**config.mk**
```make
export PLATFORM = asap7
export DESIGN_NAME = divider_8b_by_4b
export DESIGN_NICKNAME = d
export VERILOG_FILES = /design/src/rtl/divider_8b_by_4b.sv
export SDC_FILE = /design/constraint.sdc
export NUM_CORES = 1
export LEC_CHECK = 0
export BUFFER_PORTS_ARGS = -buffer_cell BUFx2_ASAP7_75t_R
export CELL_PAD_IN_SITES_DETAIL_PLACEMENT = 2
export CELL_PAD_IN_SITES_GLOBAL_PLACEMENT = 2
export CORE_AREA = 1 1 9.9 10.1
export CORNER = BC
export CTS_BUF_LIST = BUFx2_ASAP7_75t_R BUFx4_ASAP7_75t_R BUFx8_ASAP7_75t_R
export DETAILED_ROUTE_END_ITERATION = 10
export DIE_AREA = 0 0 10.9 11.1
export PLACE_DENSITY_LB_ADDON = 0.1
export SLEW_MARGIN = 20
export SYNTH_ARGS = -nofsm -noshare
export SYNTH_HDL_FRONTEND = slang
export SYNTH_SLANG_ARGS = --single-unit
```
**constraint.sdc**
```tcl
# times in ps, capacitances in fF
create_clock -name clk -period 179 [get_ports clk]
set_input_delay 8.95 -clock clk [delete_from_list [all_inputs] [get_ports clk]]
set_output_delay 8.95 -clock clk [all_outputs]
set_load 10 [all_outputs]
```
**src/rtl/divider_8b_by_4b.sv**
```systemverilog
// Sequential restoring divider: 2N-bit dividend by N-bit divisor, one quotient bit per cycle.
// Optional macro DIVIDER_DBZ_FAST_EN short-circuits divide-by-zero through a two-cycle FAST state.
module divider_8b_by_4b #(
    parameter int N = 4
) (
    input  logic             clk,
    input  logic             rst_n,
    input  logic             in_valid,
    output logic             in_ready,
    input  logic [2*N-1:0]   x,
    input  logic [N-1:0]     y,
    output logic             out_valid,
    input  logic             out_ready,
    output logic [2*N-1:0]   q,
    output logic [N-1:0]     r,
    output logic             dbz
);

    localparam int W  = 2 * N;
    localparam int CW = $clog2(W);

`ifdef DIVIDER_DBZ_FAST_EN
    typedef enum logic [1:0] {
        S_IDLE = 2'd0,
        S_RUN  = 2'd1,
        S_DONE = 2'd2,
        S_FAST = 2'd3
    } state_t;
`else
    typedef enum logic [1:0] {
        S_IDLE = 2'd0,
        S_RUN  = 2'd1,
        S_DONE = 2'd2
    } state_t;
`endif

    state_t          state_r;
    logic [W-1:0]    qsr_r;
    logic [N-1:0]    div_r;
    logic [N:0]      rem_r;
    logic [CW-1:0]   cnt_r;
    logic [W-1:0]    q_r;
    logic [N-1:0]    r_r;
    logic            dbz_r;
    logic            out_valid_r;
    logic            in_ready_r;

    logic [N:0]      rem_sh_s;
    logic [N:0]      rem_nx_s;
    logic [W-1:0]    qsr_nx_s;
    logic            bit_s;

    // One restoring step: shift in the next dividend bit, subtract when the divisor fits.
    always_comb begin
        rem_sh_s = {rem_r[N-1:0], qsr_r[W-1]};
        rem_nx_s = rem_sh_s;
        bit_s    = 1'b0;
        if (rem_sh_s >= {1'b0, div_r}) begin
            rem_nx_s = rem_sh_s - {1'b0, div_r};
            bit_s    = 1'b1;
        end else begin
            rem_nx_s = rem_sh_s;
            bit_s    = 1'b0;
        end
        qsr_nx_s = {qsr_r[W-2:0], bit_s};
    end

    // Control FSM, datapath registers and registered handshake/result outputs.
    always_ff @(posedge clk or negedge rst_n) begin
        if (!rst_n) begin
            state_r     <= S_IDLE;
            qsr_r       <= {W{1'b0}};
            div_r       <= {N{1'b0}};
            rem_r       <= {(N+1){1'b0}};
            cnt_r       <= {CW{1'b0}};
            q_r         <= {W{1'b0}};
            r_r         <= {N{1'b0}};
            dbz_r       <= 1'b0;
            out_valid_r <= 1'b0;
            in_ready_r  <= 1'b1;
        end else begin
            case (state_r)
                S_IDLE: begin
                    if (in_valid && in_ready_r) begin
                        qsr_r      <= x;
                        div_r      <= y;
                        rem_r      <= {(N+1){1'b0}};
                        cnt_r      <= {CW{1'b0}};
                        in_ready_r <= 1'b0;
`ifdef DIVIDER_DBZ_FAST_EN
                        if (y == {N{1'b0}}) begin
                            state_r <= S_FAST;
                        end else begin
                            state_r <= S_RUN;
                        end
`else
                        state_r    <= S_RUN;
`endif
                    end else begin
                        in_ready_r <= 1'b1;
                    end
                end
                S_RUN: begin
                    rem_r <= rem_nx_s;
                    qsr_r <= qsr_nx_s;
                    cnt_r <= cnt_r + CW'(1);
                    if (cnt_r == CW'(W - 1)) begin
                        q_r         <= qsr_nx_s;
                        r_r         <= rem_nx_s[N-1:0];
                        dbz_r       <= (div_r == {N{1'b0}});
                        out_valid_r <= 1'b1;
                        state_r     <= S_DONE;
                    end
                end
`ifdef DIVIDER_DBZ_FAST_EN
                // Held for two cycles so the fast path reports with latency 2.
                S_FAST: begin
                    if (cnt_r == CW'(1)) begin
                        q_r         <= {W{1'b1}};
                        r_r         <= qsr_r[N-1:0];
                        dbz_r       <= 1'b1;
                        out_valid_r <= 1'b1;
                        state_r     <= S_DONE;
                    end else begin
                        cnt_r <= cnt_r + CW'(1);
                    end
                end
`endif
                S_DONE: begin
                    if (out_ready) begin
                        out_valid_r <= 1'b0;
                        in_ready_r  <= 1'b1;
                        state_r     <= S_IDLE;
                    end
                end
                default: begin
                    state_r     <= S_IDLE;
                    out_valid_r <= 1'b0;
                    in_ready_r  <= 1'b1;
                end
            endcase
        end
    end

    assign in_ready  = in_ready_r;
    assign out_valid = out_valid_r;
    assign q         = q_r;
    assign r         = r_r;
    assign dbz       = dbz_r;

endmodule

```
==> results of run 1 <==
cell usage in the layout, fill, tap and decap left out:
cell         instances
NOR2x1               7
AO32x1               3
AND3x1               5
XOR2x2               2
AOI211x1             1
BUFx2               57
AOI22x1              2
INVx3                3
BUFx6f               2
AND5x1               1
AND2x2               6
OAI22x1              1
OAI21x1              4
AND4x1               1
OA31x2               1
AOI21x1             10
TIEHIx1             36
BUFx3               25
AO21x2               2
INVx2                4
OA21x2              12
NAND2x1             21
XNOR2x1              1
AO21x1              10
DFFASRHQNx1         36
FAx1                 1
AO22x2               2
XNOR2x2              1
OA211x2             11
INVx4                1
BUFx4f               1
OR3x1                8
INVx1               21
sequential cells by signal (all words and copies together) (netlist names):
signal,flops
cnt_r,3
state_r,2
out_valid,1
div_r,4
r,4
q,8
qsr_r,8
rem_r,4
dbz,1
in_ready,1
worst min-delay path, stage by stage:
cell and delay, ps:
BUFx2 11, AND3x1 17, AO21x1 12, AOI21x1 7
layout make-up:
class | instances | share of cell area [%]
Timing Repair Buffer | 80 | 17.1
Clock inverter | 3 | 0.587
Tie cell | 36 | 4.23
Sequential cell | 36 | 36.6
Clock buffer | 5 | 0.979
Tap cell | 66 | 5.17
Multi-Input combinational cell | 113 | 31.9
Inverter | 26 | 3.33
cell families (layout without fill, tap and decap cells):
| logic type | Yosys count | in the layout | share of synthesized area (%) |
|---|---|---|---|
| AOI/OAI and AO/OA | 59 | 59 | 24.2 |
| xor gates and xnor gates | 4 | 4 | 2.38 |
| adders and majority gates | 1 | 1 | 0.742 |
| buffers and inverters | 35 | 114 | 7.21 |
| DFF | 36 | 36 | 49.6 |
| other | 1 | 36 | 0.159 |
| and+or+nand+nor | 49 | 49 | 15.7 |
how the worst min path moves through the flow:
stage | slack [ps] | cells past startpoint | start | end
6_report | 1 | 4 | in_valid | in_ready
3_5_place_dp | 23 | 1 | rst_n | q[7]
5_1_grt | 0.06 | 4 | in_valid | in_ready
3_3_place_gp | 22 | 1 | rst_n | q[7]
4_1_cts | 0.3 | 4 | out_ready | out_valid
2_1_floorplan | -17 | 0 | rst_n | in_ready
metrics by stage:
step,TNS (ps),hold slack [ps]
2_1_floorplan,-48.0,-16.8
3_3_place_gp,-30.3,22.5
3_5_place_dp,-40.7,22.6
5_1_grt,-61.1,0.0575
6_report,-40.9,1.33
4_1_cts,-37.3,0.273
what timing repair did:
item	in CTS	in global routing
gates resized for setup	4	2
gates cloned	0	0
setup endpoints to repair	7	18
setup buffers	3	1
hold buffers	22	0
pin swaps	5	3
hold endpoints to repair	35	0
power by group:
part | total (W) | leakage (nW) | switching (W) | internal, W
logic | 0.00147 | 13.1 | 0.000791 | 0.000676
clock network | 0.000158 | 0.364 | 0.000112 | 0.0000466
registers | 0.000649 | 4.24 | 0.000117 | 0.000532
per-layer routing:
layer	share of wire, %	routed length, um
M7	0	0
M6	0	0
M3	52	316
M2	41	251
M4	4.2	26
M5	2.9	18
==> impl_metrics.py, run 1 <==
metrics = {
    "place": {
        "place_area_sq_um": 34.6,
        "place_inst": 331,
        "port_buffers": 30,
        "gp_congestion": 0.546,
        "dp_worst_setup_slack_ps": -8.70,
        "dp_hpwl_um": 432,
    },
    "timing": {
        "clock_skew_ps": 4.23,
        "fmax_mhz": 5230,
        "maxSlewHeadroom_pct": 76.1,
        "slew_viol_final": 0,
        "worst_slack_ps": -12.3,
        "finalCritPeriodShare_pct": 107,
        "finalHoldViolations": 0,
        "rsz0062_at_grt": "yes",
        "final-setup-viol-count": 6,
        "tightest_slew_ps": 76.3,
        "period_minus_slack_ps": 191,
    },
    "grt": {
        "grt_pass1_vias": 2107,
        "use_m4_pct": 1.71,
        "m3_usage_pct": 14.0,
        "top_usage_layer": "M2",
        "grt_overflow": 0,
        "track_usage_pct": 6.60,
        "grtUsagem2_pct": 14.3,
        "grt_first_pass_wirelength_um": 1020,
        "grt_start_max_net_pins": 22,
    },
    "route": {
        "drc": 0,
        "post_drt_wl_per_cell_um": 1.68,
        "vias_per_cell": 5.67,
        "dr.pass1.iters": 2,
        "ant_nets": 0,
        "drt_iter0_drc": 43,
        "via_count": 2070,
        "finalWirelength_um": 613,
    },
    "synth": {
        "yosys.area.top_type_share_pct": 49.6,
        "netlist_area_sq_um": 27.5,
        "ys_ff_latch": 36,
        "synthFlopType": "DFFASRHQNx1",
        "synth_seq_area_share_pct": 49.6,
        "synthTopCellsByCount": "DFFASRHQNx1, INVx1, NAND2x1, OA21x2",
        "post-synth-top-area-cell": "DFFASRHQNx1",
        "avgSynthCellArea_sq_um": 0.149,
        "synthDistinctLibCells": 31,
        "netlist_instances": 185,
        "synthTopCellsByArea": "DFFASRHQNx1, NAND2x1, OA211x2",
        "synth_warnings": 1,
        "synth.most_common_cell": "DFFASRHQNx1",
        "synthArstFlopShare_pct": 100,
    },
    "clock_network": {
        "clock_sinks": 36,
        "cts-root-buf": "BUFx2",
        "clk_pin_slew_ps": 27,
        "numCtsBuffers": 5,
        "cts_tree": "done",
        "htree_num_levels": 2,
        "insertion_delay_ps": 39,
        "clockBufferDepth": 2,
    },
    "setup_path": {
        "crit_fanout": 3,
        "worst-path-buf-inv": 1,
        "cp.depth": 6,
        "crit_family": "flip-flops",
        "reg2reg_depth": 6,
        "max_stage_delay_ps": 56,
        "arrival_ps": 217,
        "startpoint_type": "register",
        "rrSetupSlack_ps": -12,
        "critical_path.slowest_cell": "DFFASRHQNx1",
        "crit_path_end": "rem_r[0]",
        "cp-end-kind": "register",
        "crit_start": "div_r[2]",
        "critPathKind": "register to register",
        "path_cells": "BUFx6f > AOI22x1 > OA211x2 > OR3x1 > XOR2x2 > AO32x1",
        "r2r_start": "div_r[2]",
        "cp.required_ps": 205,
        "r2r_end": "rem_r[0]",
    },
    "job": {
        "maxCapViolCount": 0,
    },
    "final_layout": {
        "utilization_pct": 47.2,
        "seqCellArea_sq_um": 13.6,
        "num_antenna_cells": 0,
        "fill_cells": 545,
        "area_delta_synth_final_pct": 35.3,
        "drive_above_1_share_pct": 43.5,
        "fin_area_sq_um": 37.2,
        "multi_input_area_sq_um": 11.9,
        "layoutNonFillerInstCount": 365,
        "final_nets": 315,
    },
    "floorplan": {
        "start_util_pct": 34.9,
        "placementRows": 33,
        "ios": 31,
        "dieArea_sq_um": 121,
        "core_sq_um": 78.9,
        "die_h_um": 11.1,
        "die_w_um": 10.9,
    },
    "power_and_ir_drop": {
        "power_leakage_nw": 17.7,
        "power_w": 0.00227,
        "pwr_density_cell_mw_per_mm2": 61100,
        "ir_drop_v": 0.00924,
    },
    "run_status": {
        "violations": "negative setup slack",
        "status": "finished, violations left",
    },
    "worst_hold_path": {
        "min_path_type": "primary input to register",
    },
}
No activity file was read; power rests on OpenSTA's default activity.
==> run 2: changes to the inputs <==
- CTS_CLUSTER_SIZE: not set -> 40
- SKIP_CTS_REPAIR_TIMING: not set -> 1
==> run 2 against run 1 <==
Net effect: via count grew 1.8%; the run still ends with negative setup slack unresolved; cell area decreased by 0.27%; critical endpoint unchanged; clock power hardly changed; non-clock buffer count fell by 1; first-iteration DRC count increased by 26%; die area is the same; fmax increased by 0.41%; sequential share of layout area increased by 0.10 points.
==> impl_metrics.py, run 2 (synthesis gave the netlist of run 1 again) <==
metrics = {
    "run_status": {
        "status": "finished, violations left",
        "violations": "negative setup slack",
    },
    "setup_path": {
        "path_cells": "BUFx6f > AOI22x1 > OA211x2 > OR3x1 > XOR2x2 > AO32x1",
        "critPathKind": "register to register",
        "crit_family": "flip-flops",
        "cp-end-kind": "register",
        "startpoint_type": "register",
        "worst-path-buf-inv": 1,
        "cp.required_ps": 205,
        "critical_path.slowest_cell": "DFFASRHQNx1",
        "max_stage_delay_ps": 56,
        "arrival_ps": 217,
        "crit_fanout": 3,
        "cp.depth": 6,
        "reg2reg_depth": 6,
    },
    "final_layout": {
        "drive_above_1_share_pct": 43.0,
        "fin_area_sq_um": 37.1,
        "final_nets": 314,
        "fill_cells": 557,
        "final_common_cell": "BUFx2",
        "num_antenna_cells": 0,
        "area_delta_synth_final_pct": 35.0,
        "layoutNonFillerInstCount": 364,
        "final_cell_mix": "BUFx2, DFFASRHQNx1, TIEHIx1",
    },
    "clock_network": {
        "numCtsBuffers": 5,
        "clock_sinks": 36,
        "clk_pin_slew_ps": 27,
        "cts-root-buf": "BUFx2",
        "clockBufferDepth": 2,
        "htree_num_levels": 2,
        "insertion_delay_ps": 40,
        "cts_tree": "done",
    },
    "power_and_ir_drop": {
        "clockPowerShare_pct": 7.0,
        "ir_drop_v": 0.00975,
        "p_comb_share_pct": 64.1,
        "pwr_density_cell_mw_per_mm2": 60900,
        "power_w": 0.00226,
        "seq_power_share_pct": 28.8,
        "p_switching_w": 0.00102,
        "power_leakage_nw": 17.6,
        "intPower_w": 0.00124,
        "switching_share_pct": 45.0,
    },
    "route": {
        "dr.max_layer_used": "M5",
        "finalWirelength_um": 610,
        "ant_nets": 0,
        "m4_length_um": 28,
        "via_count": 2107,
        "drt_iter0_drc": 54,
        "dr.pass1.iters": 2,
        "wirelength_m2_um": 251,
        "wl_m3_um": 307,
        "drc": 0,
        "post_drt_wl_per_cell_um": 1.68,
        "vias_per_cell": 5.79,
    },
    "floorplan": {
        "start_util_pct": 34.9,
        "placementRows": 33,
        "ios": 31,
        "die_h_um": 11.1,
        "die_w_um": 10.9,
        "core_sq_um": 78.9,
        "dieArea_sq_um": 121,
    },
    "timing": {
        "rsz0062_at_grt": "yes",
        "final-setup-viol-count": 7,
        "tightest_slew_ps": 75.3,
        "maxSlewHeadroom_pct": 76.5,
        "fmax_mhz": 5250,
        "period_minus_slack_ps": 191,
        "finalHoldViolations": 0,
        "slew_viol_final": 0,
        "finalCritPeriodShare_pct": 106,
        "clock_skew_ps": 4.39,
        "setup_tns_ps": -48.3,
        "worst_slack_ps": -11.6,
    },
    "place": {
        "dp_hpwl_um": 432,
        "gp_congestion": 0.546,
        "port_buffers": 30,
        "place_inst": 331,
        "dp_worst_setup_slack_ps": -8.70,
        "place_area_sq_um": 34.6,
    },
    "grt": {
        "track_usage_pct": 6.05,
        "grt_first_pass_wirelength_um": 937,
        "grt_start_max_net_pins": 24,
        "grt_overflow": 0,
        "grt_pass1_vias": 1982,
    },
    "worst_hold_path": {
        "min_path_type": "primary input to register",
        "whs_path_depth": 4,
    },
    "job": {
        "maxCapViolCount": 0,
    },
}
==> run 2: cell types whose count changed in the layout (fill, tap and decap cells not counted) <==
cell and change:
INVx2 +1, AO22x1 +2, INVx1 -1, BUFx3 -1, AO22x2 -2
==> run 2: layout make-up <==
class                   count  area, sq um  area share (%)
repair buffers             79         6.30            17.0
inverters                  26         1.25            3.38
multi-input cells         113         11.9            31.9
well taps                  66         1.92            5.18
flip-flops and latches     36         13.6            36.7
tie cells                  36         1.57            4.24
clock buffers               5        0.365           0.982
clock inverters             3        0.219           0.589
==> run 2: path summary, 6_finish.rpt <==
path	startpoint	end	slack, ps
min in group asynchronous	rst_n	in_ready	10
max in group asynchronous	rst_n	qsr_r[7]	132
max	div_r[2]	rem_r[0]	-12
min	in_valid	in_ready	1
min reg2reg	qsr_r[2]	qsr_r[2]	44
max reg2reg	div_r[2]	rem_r[0]	-12
==> run 2: routing by layer <==
metal  up-vias  GRT usage (%)
M1         804              -
M2        1206           13.0
M3          73           12.6
M4          24           1.77
M5           0           2.02
M6           0              0
M7           -              0
==> run 2: power groups by stage <==
stage | Clock [W] | Combinational [W] | Sequential, W
global route | 0.000169 | 0.00151 | 0.000662
global placement | 0 | 0.00141 | 0.000659
floorplan | 0 | 0.00110 | 0.000668
finish | 0.000159 | 0.00145 | 0.000652
CTS | 0.000161 | 0.00142 | 0.000652
detailed placement | 0 | 0.00142 | 0.000663
==> run 2: through the flow <==
step	utilization (%)	hold WS [ps]
6_report	47.1	1.36
3_3_place_gp	43.8	22.5
2_1_floorplan	-	-16.8
5_1_grt	47.1	0.000978
3_5_place_dp	43.8	22.6
4_1_cts	44.6	-24.4
==> run 2: worst min-delay path: stages <==
cell,delay (ps)
BUFx2,11
AND3x1,17
AO21x1,12
AOI21x1,7
==> run 3: changes to the inputs <==
- ABC_AREA: not set -> 1
- CORE_AREA: 1 1 9.9 10.1 -> 1 1 9.2 11.5
- DIE_AREA: 0 0 10.9 11.1 -> 0 0 10.2 12.5
==> run 3 against run 2 <==
Net effect: the flow still finishes with violations (negative setup slack); clock power is 9% higher; final cell count rose by 9.3%; sequential power fell by 4.0%; critical path type unchanged.
==> impl_metrics.py, run 3 <==
metrics = {
    "run_status": {
        "status": "finished, violations left",
        "violations": "negative setup slack",
    },
    "job": {
        "maxCapViolCount": 0,
    },
    "timing": {
        "fmax_mhz": 5570,
        "rsz0062_at_grt": "yes",
        "final-setup-viol-count": 2,
        "finalCritPeriodShare_pct": 100,
        "finalHoldViolations": 0,
        "clock_skew_ps": 3.53,
        "worst_slack_ps": -0.515,
        "period_minus_slack_ps": 180,
        "setup_tns_ps": -0.592,
        "maxSlewHeadroom_pct": 76.9,
        "slew_viol_final": 0,
        "tightest_slew_ps": 73.9,
        "whs_ps": 0.540,
    },
    "final_layout": {
        "area_delta_synth_final_pct": 32.2,
        "utilization_pct": 46.6,
        "final_cell_mix": "BUFx2, NOR2x1, DFFASRHQNx1, TIEHIx1, INVx1",
        "num_antenna_cells": 0,
        "fill_cells": 586,
        "fin_area_sq_um": 39.0,
        "final_nets": 338,
        "final_common_cell": "BUFx2",
        "drive_above_1_share_pct": 33.5,
        "multi_input_area_sq_um": 13.1,
        "seqCellArea_sq_um": 13.6,
    },
    "setup_path": {
        "cp.required_ps": 206,
        "max_stage_delay_ps": 46,
        "crit_fanout": 7,
        "r2r_start": "div_r[1]",
        "critical_path.slowest_cell": "DFFASRHQNx1",
        "crit_start": "div_r[1]",
        "path_cells": "BUFx6f > BUFx3 > OAI22x1 > OAI21x1 > AOI21x1 > NAND2x1 > NAND2x1 > OAI21x1",
        "arrival_ps": 206,
        "cp-end-kind": "register",
        "startpoint_type": "register",
        "critPathKind": "register to register",
    },
    "power_and_ir_drop": {
        "pwr_density_cell_mw_per_mm2": 59100,
        "power_leakage_nw": 18.0,
        "ir_drop_v": 0.00908,
        "power_w": 0.00231,
    },
    "clock_network": {
        "clock_sinks": 36,
        "htree_num_levels": 2,
        "numCtsBuffers": 5,
        "cts_tree": "done",
        "clk_pin_slew_ps": 28,
        "cts-root-buf": "BUFx2",
        "insertion_delay_ps": 40,
        "clockBufferDepth": 2,
    },
    "floorplan": {
        "die_w_um": 10.2,
        "ios": 31,
        "die_h_um": 12.5,
        "placementRows": 38,
        "start_util_pct": 35.2,
        "core_sq_um": 83.7,
        "dieArea_sq_um": 128,
    },
    "synth": {
        "avgSynthCellArea_sq_um": 0.138,
        "synth.most_common_cell": "NOR2x1",
        "synth_warnings": 1,
        "ys_ff_latch": 36,
        "netlist_area_sq_um": 29.5,
        "synthDistinctLibCells": 32,
        "synthFlopType": "DFFASRHQNx1",
        "post-synth-top-area-cell": "DFFASRHQNx1",
        "synthTopCellsByCount": "NOR2x1, DFFASRHQNx1, INVx1, AO21x1, NAND2x1",
        "synth_seq_area_share_pct": 46.3,
        "synthArstFlopShare_pct": 100,
        "synthTopCellsByArea": "DFFASRHQNx1, NOR2x1, AO21x1",
        "yosys.area.top_type_share_pct": 46.3,
        "netlist_instances": 213,
    },
    "route": {
        "via_count": 2116,
        "vias_per_cell": 5.32,
        "dr.pass1.iters": 2,
        "drc": 0,
        "wl_m3_um": 379,
        "dr.max_layer_used": "M5",
        "drt_iter0_drc": 26,
        "post_drt_wl_per_cell_um": 1.63,
        "finalWirelength_um": 650,
        "ant_nets": 0,
        "wirelength_m2_um": 217,
        "m4_length_um": 30,
    },
    "grt": {
        "grt_overflow": 0,
        "track_usage_pct": 6.39,
        "grt_pass1_vias": 2237,
        "grt_start_max_net_pins": 23,
        "grt_first_pass_wirelength_um": 996,
    },
    "place": {
        "gp_congestion": 0.542,
        "port_buffers": 30,
        "dp_hpwl_um": 473,
        "place_area_sq_um": 36.0,
    },
    "worst_hold_path": {
        "min_path_type": "primary input to async pin",
    },
}
-- run 3: cell types whose count changed in the layout (fill, tap and decap cells not counted), moves of 4 or more --
cell     delta
OAI21x1     +5
AND2x2      -4
NOR2x1     +29
AOI21x1     -6
NAND2x2     +4
OA21x2     -10
OA211x2    -10
OR3x1       -7
INVx1      +10
AO21x1     +19
-- run 3: worst max-delay path: cells and delay by family, from the launching register on --
kind | cells | cell delay (ps)
and+or+nand+nor | 2 | 28
buffers and inverters | 2 | 32
AOI/OAI and AO/OA | 4 | 56
DFF | 1 | 46
-- run 3: cells by family (layout without fill, tap and decap cells) --
kind of cell    after synthesis  after routing  synth area share [%]
compound gates               53             53                  18.6
xor+xnor                      2              2                  1.09
fa+ha+maj                     1              1                 0.692
buf+inv                      46            120                  9.45
flops                        36             36                  46.3
other cells                   1             36                 0.148
simple gates                 74             74                  23.7
-- run 3: worst paths after layout --
check                           slack (ps)       end  cells after the start
min in group clk                         3  div_r[3]                      4
worst min-delay path                   0.5  div_r[0]                      4
max in group asynchronous              131  in_ready                      4
worst max register to register        -0.5  rem_r[2]                      8
worst max-delay path                  -0.5  rem_r[2]                      8
worst min register to register          48      r[0]                      2
-- run 3: stage by stage --
stage | cells | setup slack, ps
after floorplan | 248 | 8.85
after global placement | 363 | 4.32
after detailed placement | 363 | 2.82
after CTS | 371 | -1.63
after global routing | 398 | -7.66
final | 398 | -0.515
-- run 3: cell type report --
class                      count  share of cell area, %
sequential                    36                   35.0
clock buffer                   6                   1.38
multi-input combinational    130                   33.7
clock inverter                 2                  0.299
timing repair buffer          73                   14.9
inverter                      39                   5.01
tie                           36                   4.04
tap                           76                   5.68
-- run 3: where the power goes --
part	internal (W)	switching, W
Sequential	0.000511	0.000115
Clock	0.0000666	0.000107
Combinational	0.000602	0.000904
-- run 3: per-layer routing --
layer	vias up	GRT usage, %
M5	0	2.27
M4	28	1.64
M3	70	15.2
M7	-	0
M6	0	0
M1	841	-
M2	1177	11.6
